[config.mk]
export PLATFORM = asap7
export DESIGN_NAME = sar_search
export DESIGN_NICKNAME = d
export VERILOG_FILES = /design/src/rtl/sar_search.sv
export SDC_FILE = /design/constraint.sdc
export NUM_CORES = 1
export LEC_CHECK = 0
export ABC_AREA = 1
export BUFFER_PORTS_ARGS = -buffer_cell BUFx3_ASAP7_75t_R
export CORE_UTILIZATION = 57
export CORNER = WC
export CTS_BUF_LIST = BUFx16f_ASAP7_75t_R
export DETAILED_ROUTE_END_ITERATION = 16
export GPL_ROUTABILITY_DRIVEN = 0
export PLACE_DENSITY = 0.83
export SYNTH_ARGS = -nofsm -noshare
export SYNTH_HDL_FRONTEND = slang
export SYNTH_SLANG_ARGS = --single-unit
[constraint.sdc]
# times in ps, capacitances in fF
create_clock -name clk -period 520 [get_ports clk]
set_clock_uncertainty 10 [all_clocks]
set_input_delay 52 -clock clk [delete_from_list [all_inputs] [get_ports clk]]
set_output_delay 52 -clock clk [all_outputs]
set_load 2 [all_outputs]
[src/rtl/sar_search.sv]
// rtl/sar_search.sv - successive-approximation search controller for an external comparator
// Optional feature: SAR_EARLY_EXIT_EN ends the search as soon as the comparator reports equality.
module sar_search #(
   parameter int WIDTH = 4
) (
   input  logic             clk,
   input  logic             rst_n,
   input  logic             start,
   input  logic             cmp_gt,
   input  logic             cmp_eq,
   output logic [WIDTH-1:0] trial,
   output logic             busy,
   output logic             done,
   output logic [WIDTH-1:0] result,
   output logic             err
);

   localparam int IW = (WIDTH > 1) ? $clog2(WIDTH) : 1;
   localparam logic [IW-1:0] TOP_INDEX = IW'(WIDTH - 1);

   typedef enum logic [1:0] {
      IDLE = 2'd0,
      TEST = 2'd1,
      DONE = 2'd2
   } state_t;

   state_t           state_q, state_d;
   logic [WIDTH-1:0] trial_q, trial_d;
   logic [WIDTH-1:0] result_q, result_d;
   logic [IW-1:0]    index_q, index_d;
   logic             err_q, err_d;
   logic [WIDTH-1:0] decided;
   logic             keep;

   always_ff @(posedge clk or negedge rst_n) begin
      if (!rst_n) begin
         state_q  <= IDLE;
         trial_q  <= '0;
         result_q <= '0;
         index_q  <= TOP_INDEX;
         err_q    <= 1'b0;
      end else begin
         state_q  <= state_d;
         trial_q  <= trial_d;
         result_q <= result_d;
         index_q  <= index_d;
         err_q    <= err_d;
      end
   end

   // A simultaneous gt/eq is inconsistent but still treated as a keep.
   always_comb begin
      state_d  = state_q;
      trial_d  = trial_q;
      result_d = result_q;
      index_d  = index_q;
      err_d    = err_q;
      keep     = cmp_gt | cmp_eq;
      decided  = trial_q;
      if (!keep) begin
         decided[index_q] = 1'b0;
      end

      case (state_q)
         IDLE: begin
            if (start) begin
               state_d           = TEST;
               trial_d           = '0;
               trial_d[WIDTH-1]  = 1'b1;
               index_d           = TOP_INDEX;
               err_d             = 1'b0;
            end
         end
         TEST: begin
            if (cmp_gt && cmp_eq) begin
               err_d = 1'b1;
            end
`ifdef SAR_EARLY_EXIT_EN
            if (cmp_eq) begin
               result_d = trial_q;
               state_d  = DONE;
            end else
`endif
            if (index_q == '0) begin
               result_d = decided;
               trial_d  = decided;
               state_d  = DONE;
            end else begin
               trial_d              = decided;
               trial_d[index_q - 1'b1] = 1'b1;
               index_d              = index_q - 1'b1;
            end
         end
         DONE: begin
            state_d = IDLE;
         end
         default: begin
            state_d = IDLE;
         end
      endcase
   end

   assign trial  = trial_q;
   assign result = result_q;
   assign err    = err_q;
   assign busy   = (state_q == TEST);
   assign done   = (state_q == DONE);

endmodule

Word-level counts from Yosys, hierarchy flattened
Index checks and enable logic that the tools add are counted.
{"block": "totals", "reg_bits": 13, "input_bits": 5, "out_inout_bits": 11, "word_cells": 48}
{"block": "classes", "n_addsub": 1, "n_lt_le_gt_ge": 4, "n_eq_ne": 6, "muxes": 17, "bitwise_logic": 4, "reduce_logical": 11}
{"operator": "$mux W4", "n": 3}
{"operator": "$mux W2", "n": 4}
{"operator": "$pmux W2 S2", "n": 2}
{"operator": "$pmux W4 S2", "n": 1}
{"operator": "$lt A2 B3 Y1 const B", "n": 2}
{"operator": "$reduce_and A2 Y1", "n": 3}
{"operator": "$reduce_and A3 Y1", "n": 2}
{"operator": "$and A4 B4 Y4", "n": 1}
{"operator": "$demux W1 S2", "n": 2}
{"operator": "$ge A2 B1 Y1 const B", "n": 2}
{"operator": "$logic_not A2 Y1", "n": 2}
{"operator": "$mux W1", "n": 4}
{"operator": "$ne A2 B1 Y1 const B", "n": 2}
{"operator": "$ne A2 B2 Y1 const B", "n": 2}
{"operator": "$not A4 Y4", "n": 1}
{"operator": "$or A4 B4 Y4", "n": 1}
{"operator": "$logic_and A1 B1 Y1", "n": 3}
{"operator": "$eq A2 B1 Y1 const B", "n": 1}
{"operator": "$eq A2 B2 Y1 const B", "n": 1}
{"operator": "$pmux W1 S2", "n": 1}
{"operator": "$reduce_bool A2 Y1", "n": 1}
{"operator": "$sub A2 B1 Y2 const B", "n": 1}
{"operator": "$or A1 B1 Y1", "n": 1}

Logic depth before layout (Yosys ltp)
Gate-level depths: netlist (run 1).
{"block": "logic_depth", "word_depth": 10, "ltp_mapped": 6, "depth_no_buf": 6}

Least setup slack after synthesis (run 1)
No wires, ideal clock.
{"block": "synth_path", "kind": "reg-to-reg", "from": "register state_q[0]", "to": "register result_q[0] (netlist: result[0])", "setup_time_ps": 34.6, "t_arrival_ps": 265.5, "required_ps": 475.4, "setup_slack_ps": 209.9, "stages_incl_launch_ff": 5, "n_path_buf": 0, "synth_period_minus_slack_ps": 310.1, "path_cell_list": "DFFASRHQNx1 > NOR2x2 > NAND2x2 > NAND2x1 > OA21x2"}
{"block": "synth_via", "elab_chain_cells": 2}
{"element": "start: declaration", "line_no": "27", "source": "state_t state_q, state_d;"}
{"element": "start signal: assignment", "line_no": "43", "source": "state_q <= state_d;"}
{"element": "$eq A2 B1 Y1"}
{"element": "net busy", "line_no": "12", "source": "output logic busy,"}
{"element": "$reduce_and A2 Y1 (no line)"}
{"element": "end signal: assignment", "line_no": "45", "source": "result_q <= result_d;"}
{"element": "end: declaration", "line_no": "29", "source": "logic [WIDTH-1:0] result_q, result_d;"}
The timed path passes the listed nets, and every way through them passes these cells.
A chain may end at the register's enable or synchronous reset.

Worst setup path in the final report (run 1)
{"block": "layout_path", "from": "register state_q[0]", "to": "register result_q[0] (netlist: result[0])"}
{"block": "layout_via", "elab_chain_cells": 2}
{"element": "$eq A2 B1 Y1", "line_no": "64", "source": "case (state_q)"}
{"element": "$reduce_and A2 Y1 (no line)"}
No other way between the ends.

==> summary.md, run 1 <==
| Metric | Value |
|---|---|
| Synth-to-layout area growth | `36.8%` |
| Max clock buf depth | `2` |
| Final worst-path cycle share | `62.9%` |
| Clock root buffer | `BUFx16f` |
| Seq/Total Area, Yosys | `49.7%` |
| Crit end category | `register` |
| Die ar. | `38.1 sq um` |
| Crit path largest cell delay | `113 ps` |
| Initial Util | `59.6%` |
| GRT Total Usage | `6.73%` |
| Crit Path Max Fanout | `9` |
| FF-to-FF Start | `state_q[0]$_DFFE_PN0P_` |
| Peak Freq | `3060 MHz` |
| Die extent in x | `6.17 microns` |
| Distinct cells, synth | `17` |
| DP Wirelength | `131 microns` |
| Worst slack, placed | `195 ps` |
| Nets | `107` |
| Initial detailed-routing violation count | `0` |
| Fraction of final layout cells sized beyond drive strength 1 | `29.7%` |
| Core area | `16.6 sq um` |
| GRT M2 Usage | `11.8%` |
| Critical path, cell by cell | `NOR2x2 -> NAND2x2 -> NAND2x1 -> OA21x2` |
| Area contributors post-synth | `DFFASRHQNx1, NAND2x1, OAI21x1, INVx1, NOR2x1` |
| WL M2 | `54 microns` |
| Pwr Density | `13100 mW/mm^2` |
| Slew Limit Headroom | `63.5%` |
| # clock sinks | `13` |
| Lkg Pwr | `0.130 uW` |
| Commonest cells after routing, fill and taps aside | `BUFx3, INVx1, DFFASRHQNx1, TIEHIx1, NAND2x1` |
| Sequential Power Share | `30.0%` |
| Clock Latency Late Sink | `48 ps` |
| Worst slew pin tran | `117 ps` |
| Class of the worst hold path | `input port to async pin` |
| Outcome | `finished, final reports clean` |
| Synth Cell Area | `9.91 sq um` |
| WL/cell | `1.40 microns` |
| Placed Instance Area | `12.5 sq um` |
| Logic gate share of total power | `46.8%` |
| Clock power share | `23.2%` |
| Int Power | `109 uW` |
| FF+latch count, synth | `13` |
| Post-route cell area | `13.6 sq um` |
| Cts bufs inserted | `3` |
| Crit path DAT | `333 ps` |
| First-pass GRT wire length | `295 microns` |
| Remaining Overflow, GRT | `0` |
| Largest net degree at the start of global routing | `14` |
| Worst Slack Setup Final | `193 ps` |
| H-tree Lvls | `1` |
| Die height | `6.17 microns` |
| Max Cap Viol | `0` |
| Wire length on M4 | `18 microns` |
| Largest area contributor in the synthesized netlist | `DFFASRHQNx1` |
| Final slew viol count | `0` |
| FP Rows | `15` |
| Worst setup SP type | `register` |
| Vias/cell | `5.36` |
| Vias in the first global route | `657` |
| Setup violators final | `0` |
| Syn Inst Count | `70` |
| Final hold viol count | `0` |
| Grt M4 use | `2.69%` |
| Top delay family on crit path | `simple AND/OR/NAND/NOR gates` |
| WL M3 | `101 microns` |
| Commonest non-fill, non-tap cell in the layout | `BUFx3` |
| Max IR drop VDD | `0.00373 V` |
| GR Util M3 | `15.5%` |
| Buf/Inv on CP | `0` |
| Crit path max-delay cell type | `DFFASRHQNx1` |
| Post-synthesis average cell area | `0.142 sq um` |
| N_diodes | `0` |
| Post-synth top area share | `49.7%` |
| DR DRC count | `0` |
| CTS tree | `built` |
| Core Util, Final | `81.6%` |
| Worst-path clk slew | `12 ps` |
| Antenna-violating nets left | `0` |
| Setup TNS | `0 ps` |
| Top Usage Layer GRT | `M3` |
| Required time of the critical path | `526 ps` |
| Synth warn | `1` |
| Via Count | `702` |
| DR pass1 iterations | `1` |
| RSZ-0062 raised after global routing | `no` |
| Setup bufs post-CTS | `0` |
| Sw frac | `38.4%` |
| Switch Pwr | `68.3 uW` |
| # port buffers | `15` |
| Final wirelength | `183 microns` |
| CP startpoint | `state_q[0]$_DFFE_PN0P_` |
| # IOs | `16` |
| Crit Path Class | `register to register` |
| Fin crit period | `327 ps` |
[per-stage QoR]
| stage | std cells | hold slack, ps | total power (uW) |
|---|---|---|---|
| after detailed placement | 126 | 46.2 | 136 |
| final | 131 | 17.3 | 178 |
| after global routing | 131 | 17.9 | 184 |
| after global placement | 126 | 46.1 | 134 |
| after CTS | 131 | 18.5 | 178 |
| after floorplan | 82 | -0.842 | 117 |
[cell usage after synthesis (all sizes together)]
| cell | count |
|---|---|
| INV | 15 |
| DFFASRHQN | 13 |
| NAND2 | 12 |
| NOR2 | 8 |
| OAI21 | 5 |
| AOI21 | 4 |
| AND2 | 3 |
| AO21 | 3 |
| OA21 | 3 |
| AND3 | 1 |
| AOI22 | 1 |
| BUF | 1 |
| TIEHI | 1 |
[cell type report]
| cell class | instances | area [sq um] |
|---|---|---|
| flip-flops and latches | 13 | 4.93 |
| multi-input cells | 40 | 4.04 |
| fillers | 72 | 3.06 |
| repair buffers | 16 | 1.39 |
| clock buffers | 3 | 0.962 |
| well taps | 30 | 0.875 |
| inverters | 15 | 0.758 |
| tie cells | 13 | 0.569 |
| clock inverters | 1 | 0.0437 |
[layer usage]
metal | part of all wire (%) | vias to the layer above
M7 | 0 | -
M6 | 0 | 0
M5 | 4.9 | 0
M4 | 9.8 | 15
M3 | 55 | 50
M2 | 30 | 378
M1 | - | 259
[timing repair]
item                                   in CTS  in global routing
endpoints found under the hold margin      11                  0
setup endpoints to repair                   0                  0
resized for setup                           0                  0
hold buffers                                1                  0
[registers in the layout, summed over array words and instances (netlist names)]
| signal | cells |
|---|---|
| err | 1 |
| state_q | 2 |
| index_q | 2 |
| trial | 4 |
| result | 4 |
[power by group through the flow]
stage	clock network, uW	logic [uW]	registers [uW]
2_1_floorplan	0	65.0	51.8
5_1_grt	42.2	87.6	54.2
3_5_place_dp	0	82.4	53.1
6_report	41.3	83.2	53.4
3_3_place_gp	0	81.5	52.7
4_1_cts	41.4	83.6	53.3
[final timing paths]
| path | to | depth (start not counted) | slack (ps) |
|---|---|---|---|
| worst max register to register | result[0]$_DFFE_PN0P_ | 4 | 193 |
| worst min register to register | result[2]$_DFFE_PN0P_ | 2 | 96 |
| min in group clk | err$_DFFE_PN0P_ | 3 | 51 |
| max in group asynchronous | index_q[1]$_DFFE_PN1P_ | 2 | 438 |
| worst min-delay path | err$_DFFE_PN0P_ | 2 | 17 |
| worst max-delay path | result[0]$_DFFE_PN0P_ | 4 | 193 |
[cell families (layout without fill, tap and decap cells)]
kind of cell / Yosys count / in the layout / share of synthesized area, %
simple gates: 24 / 24 / 22.9
other cells: 1 / 13 / 0.441
flops: 13 / 13 / 49.7
compound gates: 16 / 16 / 17.8
buf+inv: 16 / 35 / 9.12
[worst reg2reg max path: cells and delay by family (launching register included)]
kind	cells	stage delay, ps
and+or+nand+nor	3	136
DFF	1	113
AOI/OAI and AO/OA	1	36
Note: power is estimated with default switching activity, not from simulation.
==> run 2, diff against run 1 <==
--- a/config.mk
+++ b/config.mk
@@ -7,12 +7,12 @@
 export LEC_CHECK = 0
 export ABC_AREA = 1
 export BUFFER_PORTS_ARGS = -buffer_cell BUFx3_ASAP7_75t_R
-export CORE_UTILIZATION = 57
+export CORE_UTILIZATION = 48
 export CORNER = WC
 export CTS_BUF_LIST = BUFx16f_ASAP7_75t_R
 export DETAILED_ROUTE_END_ITERATION = 16
 export GPL_ROUTABILITY_DRIVEN = 0
-export PLACE_DENSITY = 0.83
+export PLACE_DENSITY = 0.75
 export SYNTH_ARGS = -nofsm -noshare
 export SYNTH_HDL_FRONTEND = slang
 export SYNTH_SLANG_ARGS = --single-unit
==> constraint.sdc (replaced) <==
# times in ps, capacitances in fF
create_clock -name clk -period 295 [get_ports clk]
set_clock_uncertainty 10 [all_clocks]
set_input_delay 29.5 -clock clk [delete_from_list [all_inputs] [get_ports clk]]
set_output_delay 29.5 -clock clk [all_outputs]
set_load 2 [all_outputs]
==> run 2 against run 1 <==
Effect of this change: the run now ends with setup timing unresolved; routed wire length is 10% lower; clock power rose by 77%; die area increased by 12%; critical endpoint is now busy; cell count up 7.6%; setup slack worse by 190 ps; global-route usage fell by 1.2 points; combinational power up 100%; critical path depth unchanged; sequential power grew 68%; largest power group unchanged; utilization shrank 7.3 points.
==> summary.md, run 2 (synthesized netlist as in run 1, its figures left out) <==
| Metric | Value |
|---|---|
| Core Util, Final | `74.3% (-7.3 points)` |
| Peak Freq | `3370 MHz` |
| Crit path max-delay cell type | `DFFASRHQNx1` |
| WL/cell | `1.16 microns (-17%)` |
| DR DRC count | `0 (unchanged)` |
| Post-route cell area | `14.4 sq um (+6.1%)` |
| Core area | `19.4 sq um (+16%)` |
| Final wirelength | `164 microns (-10%)` |
| Slew Limit Headroom | `72.5% (+8.9 points)` |
| Crit Path Max Fanout | `3 (-6)` |
| Class of the worst hold path | `input port to async pin` |
| FP Rows | `16 (+1)` |
| # port buffers | `15 (unchanged)` |
| Lkg Pwr | `0.142 uW (+9.9%)` |
| Die ar. | `42.8 sq um (+12%)` |
| Cts bufs inserted | `3 (unchanged)` |
| Worst slew pin tran | `88.2 ps (-28.5 ps)` |
| Crit path DAT | `257 ps (-76 ps)` |
| Fin crit period | `296 ps` |
| Largest net degree at the start of global routing | `14 (unchanged)` |
| Final worst-path cycle share | `100%` |
| Initial detailed-routing violation count | `8 (+8)` |
| Synth-to-layout area growth | `45.2%` |
| Worst setup SP type | `register` |
| First-pass GRT wire length | `278 microns (-5.8%)` |
| Remaining Overflow, GRT | `0 (unchanged)` |
| Clock root buffer | `BUFx16f` |
| N_diodes | `0 (unchanged)` |
| Required time of the critical path | `256 ps (-271 ps)` |
| Die height | `6.54 microns (+6.1%)` |
| Initial Util | `51.2% (-8.4 points)` |
| Setup violators final | `1 (+1)` |
| Fraction of final layout cells sized beyond drive strength 1 | `35.8% (+6.1 points)` |
| R2R Setup Slk | `1 ps (-192 ps)` |
| Most used cell, CP | `BUFx6f` |
| Max Cap Viol | `0 (unchanged)` |
| Vias/cell | `4.82 (-10%)` |
| Critical path, cell by cell | `INVx3 -> NOR2x2 -> BUFx6f -> BUFx6f` |
| Outcome | `finished, violations left` |
| Die extent in x | `6.54 microns (+6.1%)` |
| Crit path largest cell delay | `100 ps (-13 ps)` |
| Antenna-violating nets left | `0 (unchanged)` |
| Nets | `115 (+7.5%)` |
| # clock sinks | `13 (unchanged)` |
| Crit end category | `output pin` |
| Max IR drop VDD | `0.00831 V (+120%)` |
| CTS tree | `built` |
| Max clock buf depth | `2 (unchanged)` |
| H-tree Lvls | `1 (unchanged)` |
| Final hold viol count | `0 (unchanged)` |
| Setup TNS | `-1.30 ps (-1.30 ps)` |
| Final slew viol count | `0 (unchanged)` |
| Top delay family on crit path | `flip-flops` |
| RSZ-0062 raised after global routing | `yes` |
| Clock Latency Late Sink | `49 ps (about the same)` |
| Violated checks | `setup timing` |
| Worst Slack Setup Final | `-1.30 ps (-194 ps)` |
| Buf/Inv on CP | `3 (+3)` |
| Total Power | `331 uW (+86%)` |
| Pwr Density | `23000 mW/mm^2 (+75%)` |
| Crit Path Class | `register to output pin` |
| GRT Total Usage | `5.50% (-1.2 points)` |
| Commonest cells after routing, fill and taps aside | `INVx1, BUFx3, DFFASRHQNx1, TIEHIx1, NAND2x1` |
| Via Count | `679 (-3.3%)` |
| DR pass1 iterations | `2 (+1)` |
| # IOs | `16 (unchanged)` |
| Worst-path clk slew | `12 ps (about the same)` |
| DP Wirelength | `121 microns (-7.9%)` |
| Placed Instance Area | `12.8 sq um (+2.8%)` |
| Vias in the first global route | `671 (+2.1%)` |
-- run 2: cell count changes in the layout (fill, tap and decap cells not counted), sizes merged --
cell	delta
BUF	+8
-- run 2: worst min-delay path: stages --
cell	delay, ps
BUFx2	19
BUFx3	21
BUFx2	52
-- run 2: through the flow --
stage	setup WS (ps)	hold WS (ps)	std cells
floorplan	-15.1	-23.3	82
global placement	1.38	23.4	132
detailed placement	-3.02	23.6	132
CTS	-2.94	23.3	139
global route	-5.54	27.2	141
finish	-1.30	22.4	141
-- run 2: routing by layer --
| layer | up-vias | global-route usage, % | routed length [microns] |
|---|---|---|---|
| M1 | 275 | - | - |
| M4 | 17 | 2.60 | 10 |
| M2 | 356 | 10.3 | 61 |
| M7 | - | 0 | 0 |
| M6 | 0 | 0 | 0 |
| M5 | 0 | 4.10 | 13 |
| M3 | 31 | 10.3 | 78 |
-- run 2: path summary, 6_finish.rpt --
path | end | start | cells after the start
max in group asynchronous | index_q[1]$_DFFE_PN1P_ | rst_n | 3
max | busy | state_q[1]$_DFFE_PN0P_ | 4
max reg2reg | result[1]$_DFFE_PN0P_ | state_q[1]$_DFFE_PN0P_ | 4
min in group clk | err$_DFFE_PN0P_ | cmp_eq | 3
min reg2reg | result[3]$_DFFE_PN0P_ | result[3]$_DFFE_PN0P_ | 3
min | trial[1]$_DFFE_PN0P_ | rst_n | 3
-- run 2: layout make-up --
type,instances,area [sq um]
Fill cell,90,4.97
Sequential cell,13,4.93
Tie cell,13,0.569
Inverter,15,0.758
Timing Repair Buffer,24,2.14
Clock inverter,1,0.0437
Multi-Input combinational cell,40,4.05
Tap cell,32,0.933
Clock buffer,3,0.962
-- run 2: repair_timing --
action	4_1_cts	5_1_grt
hold endpoints to repair	13	0
setup buffers	1	2
pin swaps	0	2
hold buffers	2	0
resized for setup	5	2
gates cloned	0	0
endpoints found under the setup margin	2	12
-- run 2: power breakdown --
part / switching (uW) / internal, uW
Combinational: 88.0 / 79.9
Sequential: 15.6 / 74.0
Clock: 17.7 / 55.3
==> run 3, diff against run 2 <==
--- a/config.mk
+++ b/config.mk
@@ -16,3 +16,4 @@
 export SYNTH_ARGS = -nofsm -noshare
 export SYNTH_HDL_FRONTEND = slang
 export SYNTH_SLANG_ARGS = --single-unit
+export TNS_END_PERCENT = 20
==> run 3 against run 2 <==
Effect of this change: the run still ends with setup timing unresolved; cell area up 0.30%; setup slack worse by 3.1 ps; combinational power about the same; sequential share of layout area down 0.10 points; global-route usage up 0.16 points; die area unchanged; power up 0.30%; largest power group unchanged.
==> summary.md, run 3 (synthesized netlist as in run 1, its figures left out) <==
| Metric | Value |
|---|---|
| Clock Latency Late Sink | `49 ps (about the same)` |
| GRT Total Usage | `5.65% (+0.16 points)` |
| Die extent in x | `6.54 microns (unchanged)` |
| R2R Setup Slk | `-1 ps (-2 ps)` |
| Crit Path Max Fanout | `3 (unchanged)` |
| Worst slew pin tran | `87.9 ps (-0.272 ps)` |
| Fin crit period | `299 ps (+3.06 ps)` |
| CTS tree | `built` |
| Final worst-path cycle share | `101% (+1.0 points)` |
| Worst Slack Setup Final | `-4.36 ps (-3.06 ps)` |
| Peak Freq | `3340 MHz (-1.0%)` |
| Final slew viol count | `0 (unchanged)` |
| # port buffers | `15 (unchanged)` |
| Clock power share | `22.0% (about the same)` |
| Crit Path Class | `register to output pin` |
| Die height | `6.54 microns (unchanged)` |
| Lkg Pwr | `0.146 uW (+2.7%)` |
| N_diodes | `0 (unchanged)` |
| Commonest cells after routing, fill and taps aside | `BUFx3, INVx1, DFFASRHQNx1, TIEHIx1, NAND2x1` |
| Violated checks | `setup timing` |
| H-tree Lvls | `1 (unchanged)` |
| Outcome | `finished, violations left` |
| Commonest non-fill, non-tap cell in the layout | `BUFx3` |
| Fraction of final layout cells sized beyond drive strength 1 | `35.8% (unchanged)` |
| Logic gate share of total power | `50.9% (about the same)` |
| Via Count | `668 (-1.6%)` |
| Clock root buffer | `BUFx16f` |
| Die ar. | `42.8 sq um (unchanged)` |
| Antenna-violating nets left | `0 (unchanged)` |
| Pwr Density | `23000 mW/mm^2 (about the same)` |
| Crit path DAT | `260 ps (+3 ps)` |
| Switch Pwr | `122 uW (+0.32%)` |
| Largest net degree at the start of global routing | `14 (unchanged)` |
| Required time of the critical path | `256 ps (about the same)` |
| # clock sinks | `13 (unchanged)` |
| FILL cells | `94 (+4.4%)` |
| # IOs | `16 (unchanged)` |
| Max Cap Viol | `0 (unchanged)` |
| RSZ-0062 raised after global routing | `yes` |
| Worst slack, placed | `-8.16 ps (-5.14 ps)` |
| Sw frac | `36.7% (about the same)` |
| Crit end category | `output pin` |
| FP Rows | `16 (unchanged)` |
| Max IR drop VDD | `0.00980 V (+18%)` |
| Class of the worst hold path | `input port to async pin` |
| Final wirelength | `167 microns (+1.8%)` |
| Placed Instances | `132 (unchanged)` |
| Worst setup SP type | `register` |
| Remaining Overflow, GRT | `0 (unchanged)` |
| WL/cell | `1.18 microns (+1.8%)` |
| First-pass GRT wire length | `282 microns (+1.4%)` |
| Worst-path clk slew | `12 ps (about the same)` |
| Final hold viol count | `0 (unchanged)` |
| Vias in the first global route | `676 (+0.75%)` |
| Sequential Power Share | `27.1% (about the same)` |
| Vias/cell | `4.74 (-1.6%)` |
| DR DRC count | `0 (unchanged)` |
| Cts bufs inserted | `3 (unchanged)` |
| Nets | `115 (unchanged)` |
| Int Power | `210 uW (+0.28%)` |
| Initial detailed-routing violation count | `7 (-1)` |
| Slew Limit Headroom | `72.5% (+0.085 points)` |
| DR pass1 iterations | `2 (unchanged)` |
| Max clock buf depth | `2 (unchanged)` |
| Setup TNS | `-12.8 ps (-11.5 ps)` |
| DP Wirelength | `130 microns (+8.0%)` |
| Synth-to-layout area growth | `45.6%` |
| Initial Util | `51.2% (unchanged)` |
| Setup violators final | `5 (+4)` |
| Core area | `19.4 sq um (unchanged)` |
| Finished Layout Cells | `141 (unchanged)` |
[run 3: area by class of cell]
class                   instances  area, sq um  share of cell area [%]
clock buffers                   3        0.962                    6.67
clock inverters                 1       0.0437                   0.303
inverters                      15        0.758                    5.25
multi-input cells              40         4.05                    28.1
flip-flops and latches         13         4.93                    34.1
well taps                      32        0.933                    6.46
tie cells                      13        0.569                    3.94
repair buffers                 24         2.19                    15.2
[run 3: power by group through the flow]
stage / clock, uW / sequential (uW) / combinational [uW]
after CTS: 73.2 / 90.0 / 169
final: 73.0 / 89.8 / 169
after global placement: 0 / 89.8 / 154
after detailed placement: 0 / 90.4 / 155
after global routing: 75.0 / 91.2 / 177
after floorplan: 0 / 91.3 / 114
[run 3: critical path: stages, from the launching register on]
cell         delay (ps)
DFFASRHQNx1         101
INVx3                26
NOR2x2               24
BUFx6f               34
BUFx6f               25
[run 3: through the flow]
step	instance area [sq um]	hold WS, ps	total power (uW)	utilization [%]
3_3_place_gp	12.8	23.4	244	66.3
3_5_place_dp	12.8	23.7	246	66.3
2_1_floorplan	10.4	-23.3	205	-
4_1_cts	14.4	23.3	332	74.2
5_1_grt	14.4	28.8	343	74.5
6_report	14.4	22.4	332	74.5
[run 3: path summary, 6_finish.rpt]
| path | startpoint | endpoint | cells past startpoint |
|---|---|---|---|
| setup / recovery | state_q[1]$_DFFE_PN0P_ | busy | 4 |
| hold / removal | rst_n | trial[1]$_DFFE_PN0P_ | 3 |
| setup reg to reg | state_q[1]$_DFFE_PN0P_ | result[0]$_DFFE_PN0P_ | 4 |
| hold reg to reg | result[3]$_DFFE_PN0P_ | result[3]$_DFFE_PN0P_ | 3 |
| max in group asynchronous | rst_n | index_q[1]$_DFFE_PN1P_ | 3 |
| min in group clk | cmp_eq | err$_DFFE_PN0P_ | 3 |
[run 3: per-layer routing]
metal | routed length, microns | share of wire [%] | GRT usage [%] | vias to the layer above
M7 | 0 | 0 | 0 | -
M1 | - | - | - | 275
M3 | 81 | 49 | 11.0 | 27
M4 | 11 | 6.6 | 3.20 | 16
M6 | 0 | 0 | 0 | 0
M2 | 58 | 35 | 9.02 | 350
M5 | 15 | 9.0 | 4.82 | 0
[run 3: timing repair]
| item | in CTS | in global routing |
|---|---|---|
| pin swaps | 2 | 1 |
| hold buffers | 2 | 0 |
| endpoints found under the hold margin | 13 | 0 |
| resized for setup | 8 | 0 |
| endpoints found under the setup margin | 6 | 11 |
| gates cloned | 0 | 0 |
| setup buffers | 2 | 1 |
